File: src/rtl/mul_pipe.sv
// rtl/mul_pipe.sv - pipelined radix-4 sign-magnitude multiplier with tag, stall and flush
module mul_pipe #(
  parameter int W     = 30,
  parameter int TAG_W = 4
) (
  input  logic             clk,
  input  logic             rst_n,
  input  logic             start,
  input  logic [W:0]       a,
  input  logic [W:0]       b,
  input  logic [TAG_W-1:0] tag,
  input  logic             stall,
  input  logic             flush,
  output logic             stop,
  output logic [2*W-1:0]   out,
  output logic             sign,
  output logic [TAG_W-1:0] tag_out
);

  // R radix-4 rows reduced by a D-level binary tree; results emerge D+1 cycles after issue.
  localparam int R  = (W + 1) / 2;
  localparam int D  = $clog2(R);
  localparam int PW = 2 * W;

  // Every row slot is kept at full product width. Slots past a level's live row
  // count stay zero, so pairing them in is harmless and no carry is ever lost.
  logic [PW-1:0]    row_q [0:D][0:R-1];
  logic [PW-1:0]    row_d [0:D][0:R-1];
  logic [D:0]       valid_q, valid_d;
  logic [D:0]       sgn_q, sgn_d;
  logic [TAG_W-1:0] tag_q [0:D];
  logic [TAG_W-1:0] tag_d [0:D];

  logic             adv;
  logic [W+1:0]     a_ext;
  logic [2*R-1:0]   b_pad;

  // A flush always moves the pipe, even when stall is also asserted.
  assign adv   = flush | ~stall;
  assign a_ext = {2'b00, a[W-1:0]};

  // Zero-pad the b magnitude to a whole number of bit pairs.
  always_comb begin
    b_pad        = '0;
    b_pad[W-1:0] = b[W-1:0];
  end

  // Partial-product selection for stage 0, then one pairwise reduction per tree level.
  always_comb begin
    for (int l = 0; l <= D; l++) begin
      for (int k = 0; k < R; k++) begin
        row_d[l][k] = '0;
      end
    end
    for (int i = 0; i < R; i++) begin
      case (b_pad[2*i +: 2])
        2'b01:   row_d[0][i][W+1:0] = a_ext;
        2'b10:   row_d[0][i][W+1:0] = a_ext << 1;
        2'b11:   row_d[0][i][W+1:0] = a_ext + (a_ext << 1);
        default: row_d[0][i][W+1:0] = '0;
      endcase
    end
    // Adjacent rows at level l-1 differ in weight by 2^(2^l).
    for (int l = 1; l <= D; l++) begin
      for (int k = 0; k < R / 2; k++) begin
        row_d[l][k] = row_q[l-1][2*k] + (row_q[l-1][2*k+1] << (1 << l));
      end
      if (R % 2 == 1) begin
        row_d[l][R/2] = row_q[l-1][R-1];
      end
    end
  end

  // Sign and tag ride alongside the datapath one stage at a time.
  always_comb begin
    sgn_d    = '0;
    sgn_d[0] = a[W] ^ b[W];
    tag_d[0] = tag;
    for (int l = 1; l <= D; l++) begin
      sgn_d[l] = sgn_q[l-1];
      tag_d[l] = tag_q[l-1];
    end
  end

  // Valid bits: shift when advancing, clear downstream stages on flush, always capture start when advancing.
  always_comb begin
    valid_d = valid_q;
    if (adv) begin
      valid_d[0] = start;
      for (int l = 1; l <= D; l++) begin
        valid_d[l] = valid_q[l-1] & ~flush;
      end
    end
  end

  // Pipeline registers: valid bits always update, data only moves when the pipe advances.
  always_ff @(posedge clk or negedge rst_n) begin
    if (!rst_n) begin
      valid_q <= '0;
      sgn_q   <= '0;
      for (int l = 0; l <= D; l++) begin
        tag_q[l] <= '0;
        for (int k = 0; k < R; k++) begin
          row_q[l][k] <= '0;
        end
      end
    end else begin
      valid_q <= valid_d;
      if (adv) begin
        row_q <= row_d;
        sgn_q <= sgn_d;
        tag_q <= tag_d;
      end
    end
  end

  // Outputs come straight from the last stage, forced to zero when it holds no result.
  assign stop    = valid_q[D];
  assign out     = valid_q[D] ? row_q[D][0] : '0;
  assign sign    = valid_q[D] & sgn_q[D];
  assign tag_out = valid_q[D] ? tag_q[D] : '0;

endmodule

File: config.mk
export PLATFORM = asap7
export DESIGN_NAME = mul_pipe
export DESIGN_NICKNAME = d
export VERILOG_FILES = /design/src/rtl/mul_pipe.sv
export SDC_FILE = /design/constraint.sdc
export NUM_CORES = 2
export LEC_CHECK = 0
export BUFFER_PORTS_ARGS = -buffer_cell BUFx2_ASAP7_75t_R
export CORE_ASPECT_RATIO = 1.1
export CORE_MARGIN = 1.5
export CORE_UTILIZATION = 45
export CORNER = BC
export CTS_CLUSTER_SIZE = 25
export DETAILED_ROUTE_END_ITERATION = 10
export MAX_ROUTING_LAYER = M5
export PLACE_DENSITY = 0.65
export SYNTH_ARGS = -nofsm -noshare
export SYNTH_HDL_FRONTEND = slang
export SYNTH_SLANG_ARGS = --single-unit
File: constraint.sdc
# times in ps, capacitances in fF
create_clock -name clk -period 410 [get_ports clk]
set_clock_uncertainty 5 [all_clocks]
set_input_delay 20.5 -clock clk [delete_from_list [all_inputs] [get_ports clk]]
set_output_delay 20.5 -clock clk [all_outputs]
set_load 1 [all_outputs]
Word-level counts from Yosys, hierarchy flattened:

Index checks and enable logic that the tools add are counted.

* add/subtract/negate cells: 15
* multiply operators: 0
* divide/modulo/power cells: 0
* magnitude comparators: 0
* eq/ne operators: 45
* shift-type cells: 0
* mux-type cells: 17
* bitwise gates (word level): 9
* reduce and logical (&&, ||, !) cells: 0

Operators by type and width (number)
* one-hot mux 32 bit (3 select lines): 15
* adder 32 x 34 -> 35 bit: 7
* adder 60 bit: 2
* adder 35 x 39 -> 40 bit: 2
* adder 60 x 39 -> 60 bit: 1
* == test 2 bit (second input constant): 30
* two-way mux 60 bit: 1
* adder 44 bit: 1
* adder 35 x 36 -> 36 bit: 1
* adder 30 x 31 -> 32 bit: 1
* == test 2 x 1 -> 1 bit (second input constant): 15
* AND 1 bit: 5
* two-way mux 4 bit: 1
* NOT 1 bit: 2
* bitwise OR 1 bit: 1
* bitwise XOR 1 bit: 1

* bits in registers: 1168
* latch bits: 0
* RAM bits: 0
* bits in read-only memories: 0
* input bits: 71
* output and inout bits: 66
* word-level logic and storage cells: 123
* memories: 0

Depth between registers and ports, before layout:

* depth after elaboration: 2
* depth in mapped cells: 12

Worst setup path after synthesis:

Ideal clock, no wire load.

* path type: register -> register
* start point: register row_q[3184] (netlist name)
* end point: register row_q[2486] (netlist name)
* library setup time: 14.7 ps
* arrival: 296.9 ps
* setup slack: 93.3 ps
* stages on the path, launching flop included: 13
* path buffers: 0
* cells stage by stage: DFFASRHQNx1 -> OR2x2 -> INVx1 -> FAx1 -> MAJx2 -> MAJx2 -> OA21x2 -> OA211x2 -> OA21x2 -> OR5x1 -> OA211x2 -> XNOR2x2 -> AO21x1

* longest elaborated chain between the ends: 1

Ends and longest elaborated chain
* start: declaration: RTL line 27 `logic [PW-1:0] row_q [0:D][0:R-1];`
* start signal: assignment: RTL line 110 `row_q <= row_d;`
* adder 35 x 36 -> 36 bit: RTL line 66 `row_d[l][k] = row_q[l-1][2*k] + (row_q[l-1][2*k+1] << (1 << l));`

No other way between the ends.
A chain may end at the register's enable or synchronous reset.

Final worst setup path:

* start point: register row_q[4443] (netlist name)
* end point: register row_q[3573] (netlist name)

* longest elaborated chain between the ends: 1

Ends and longest elaborated chain (RTL line)
* adder 32 x 34 -> 35 bit: 66

No other way between the ends.

==> flow_summary_export.csv <==
group,metric,value,unit
yosys,async_flop_share,1.00,
worst_setup_path,cp.required,481,ps
yosys,netlist_top_cells_area,"DFFASRHQNx1, AO21x1, XOR2x2",
clock_network,cts_sinks,1096,
global_route,use_m2,0.318,
timing,post-route-period-util,0.830,
pwr,leakage,768,nW
worst_setup_path,max_stage_delay,50,ps
worst_setup_path,crit_family,"compound AO/OA/AOI/OAI gates",
global_route,grt_max_degree,105,
yosys,synth_top_cell_by_area,"DFFASRHQNx1",
timing,slew_headroom,0.319,
clock_network,h-tree-depth,2,
worst_setup_path,timing.rr.start,"row_q[4443]",
flow_run,maxCapViolations,0,
final_layout,utilization,0.490,
worst_setup_path,cp.buffers_inverters,1,
placed_design,place_ws,57.3,ps
global_route,grt.m3_usage,0.247,
clock_network,clockBufferDepth,3,
global_route,grt_pass1_wl,50.1,mm
clock_network,cts_tree,"built",
clock_network,cts-root-buf,"BUFx16f",
timing,fmax,2.94,GHz
worst_setup_path,arrival,411,ps
worst_setup_path,worstPathCellList,"INVx1, FAx1, MAJx2, MAJx2, OA21x2, OR4x1, AO21x1, OA21x2, OA211x2, OR4x1, OA211x2",
worst_setup_path,worstSetupStartpointType,"register",
run_status,status,"finished clean",
timing,final.min_clock_period,340,ps
routing,drc_errors,0,
pwr,p_per_area,19200,nW/µm²
timing,fin_hold_ws,12.3,ps
placed_design,place_congestion,0.708,
yosys,post-synth-top-count-cell,"DFFASRHQNx1",
worst_setup_path,path_class,"register to register",
yosys,yosysWarnings,1,
die,initial_core_util,0.453,
timing,setup_ws,69.9,ps
final_layout,finalNonFillerCells,11000,
routing,num_vias,94100,
global_route,grtUsagem4,0.0468,
timing,hold_viol,0,
yosys,synth_top_area_frac,0.330,
yosys,synth.distinct_cells,43,
pwr,peakVddDrop,8500,µV
yosys,ys.flop_type,"DFFASRHQNx1",
die,rows,204,
timing,final_max_slew_viol_count,0,
timing,tightest_slew,218,ps
placed_design,numPortBuffers,136,
timing,fin_setup_tns,0,ps
clock_network,path_clk_slew,15,ps
die,die-area,3120,µm²
global_route,track_usage,0.167,
routing,wl_per_cell,3.17,µm
yosys,syn_inst,9203,
die,core_region_area,2780,µm²
worst_setup_path,r2r_slack,70,ps
worst_setup_path,endpoint_kind,"register",
clock_network,clk_latency,86,ps
routing,avgViaCountPerCell,8.57,
final_layout,diodes,0,
placed_design,dp_cells,10600,
worst_setup_path,reg2regPathDepth,11,
final_layout,final_nets,10400,
placed_design,hpwl,25.0,mm
yosys,synth_commonest_cells,"DFFASRHQNx1, AO21x1, OA21x2",
die,die_w,53.4,µm
clock_network,cts_buffers,60,
clock_network,post_cts_resized,0,
die,die_y,58.5,µm
min_path,hold_path.class,"primary input to async pin",
final_layout,syn_to_final_growth,8.12,%
die,ios,137,
timing,rsz0062_at_grt,"no",
worst_setup_path,crit_fanout,4,
timing,setup_viol,0,
global_route,overflow,0,
clock_network,cts_hold_buf,320,
yosys,synth_seq_cells,1096,
yosys,synth_seq_area_share,0.330,
routing,drt_wl_total,34.8,mm
routing,drt-pass1-iter-count,6,
routing,drt_iter0_markers,3153,
routing,final_antenna_net_count,0,
worst_setup_path,cp_slowest_cell,"DFFASRHQNx1",
final_layout,drive_above_1_share,0.384,
global_route,busiest_layer,"M2",
worst_setup_path,regToRegEndpoint,"row_q[3573]",
yosys,avgSynthCellArea,0.137,µm²
yosys,netlist_area,1260,µm²
clock_network,postCtsSetupRepairBufs,0,
global_route,grt_pass1_vias,80100,
-- sequential cells by signal, indices dropped and copies added, names as in the netlist --
name / flops
row_d: 32
row_q: 1034
sgn_q: 5
tag_q: 4
tag_d: 16
valid_q: 5
-- metrics by stage --
| stage | cell area (µm²) | power (mW) |
|---|---|---|
| floorplan | 1310 | 20.6 |
| CTS | 1360 | 26.2 |
| detailed placement | 1300 | 22.4 |
| global placement | 1300 | 22.2 |
| finish | 1360 | 26.2 |
| global route | 1360 | 27.0 |
-- final cells by class --
| cell class | count | area (µm²) |
|---|---|---|
| fillers | 14000 | 1410 |
| multi-input cells | 6901 | 770 |
| repair buffers | 633 | 52.2 |
| tie cells | 1096 | 47.9 |
| clock buffers | 75 | 28.2 |
| clock inverters | 38 | 5.23 |
| flip-flops and latches | 1096 | 415 |
| inverters | 531 | 23.3 |
| well taps | 614 | 17.9 |
-- where the power goes --
part           switching (mW)  internal [mW]
clock                    1.60           2.14
sequential               1.96           5.28
combinational            6.58           8.62
total                    10.1           16.0
-- worst reg2reg max path, stage delays in order (launching register included) --
cell	delay, ps
DFFASRHQNx1	50
INVx1	20
FAx1	26
MAJx2	26
MAJx2	21
OA21x2	22
OR4x1	30
AO21x1	20
OA21x2	22
OA211x2	29
OR4x1	34
OA211x2	29
-- cells in the final DEF, fill, tap and decap left out, drive strengths merged, types with 424 or more instances in the layout --
master,n
MAJ,466
XNOR2,424
OA21,712
BUF,708
DFFASRHQN,1096
AND2,451
NAND2,565
XOR2,489
NOR2,579
INV,562
TIEHI,1096
AO21,954
-- worst max-delay path by stage --
stage	startpoint	end	slack, ps	depth (start not counted)
final	row_q[4443]	row_q[3573]	70	11
after floorplan	row_q[3184]	row_q[2486]	93	12
after CTS	row_q[4443]	row_q[3573]	68	11
after detailed placement	a[3]	row_d[3149]	57	10
after global routing	row_q[4443]	row_q[3573]	62	11
after global placement	a[3]	row_d[3149]	61	10
-- cells by family (layout without fill, tap and decap cells) --
group,after synthesis,count (layout),synth area share
compound gates,2834,2834,0.254
other cells,1,1096,0.0000348
buf+inv,1205,1277,0.0578
xor+xnor,913,913,0.116
flops,1096,1096,0.330
fa+ha+maj,480,480,0.0509
simple gates,2674,2674,0.191
-- per-layer routing --
layer | up-vias | wire length (µm) | part of all wire
M4 | 496 | 5260 | 0.15
M1 | 33200 | - | -
M6 | 0 | 0 | 0
M7 | - | 0 | 0
M3 | 7351 | 16100 | 0.46
M5 | 0 | 686 | 0.020
M2 | 53000 | 12700 | 0.37
No activity file was read; power rests on OpenSTA's default activity.
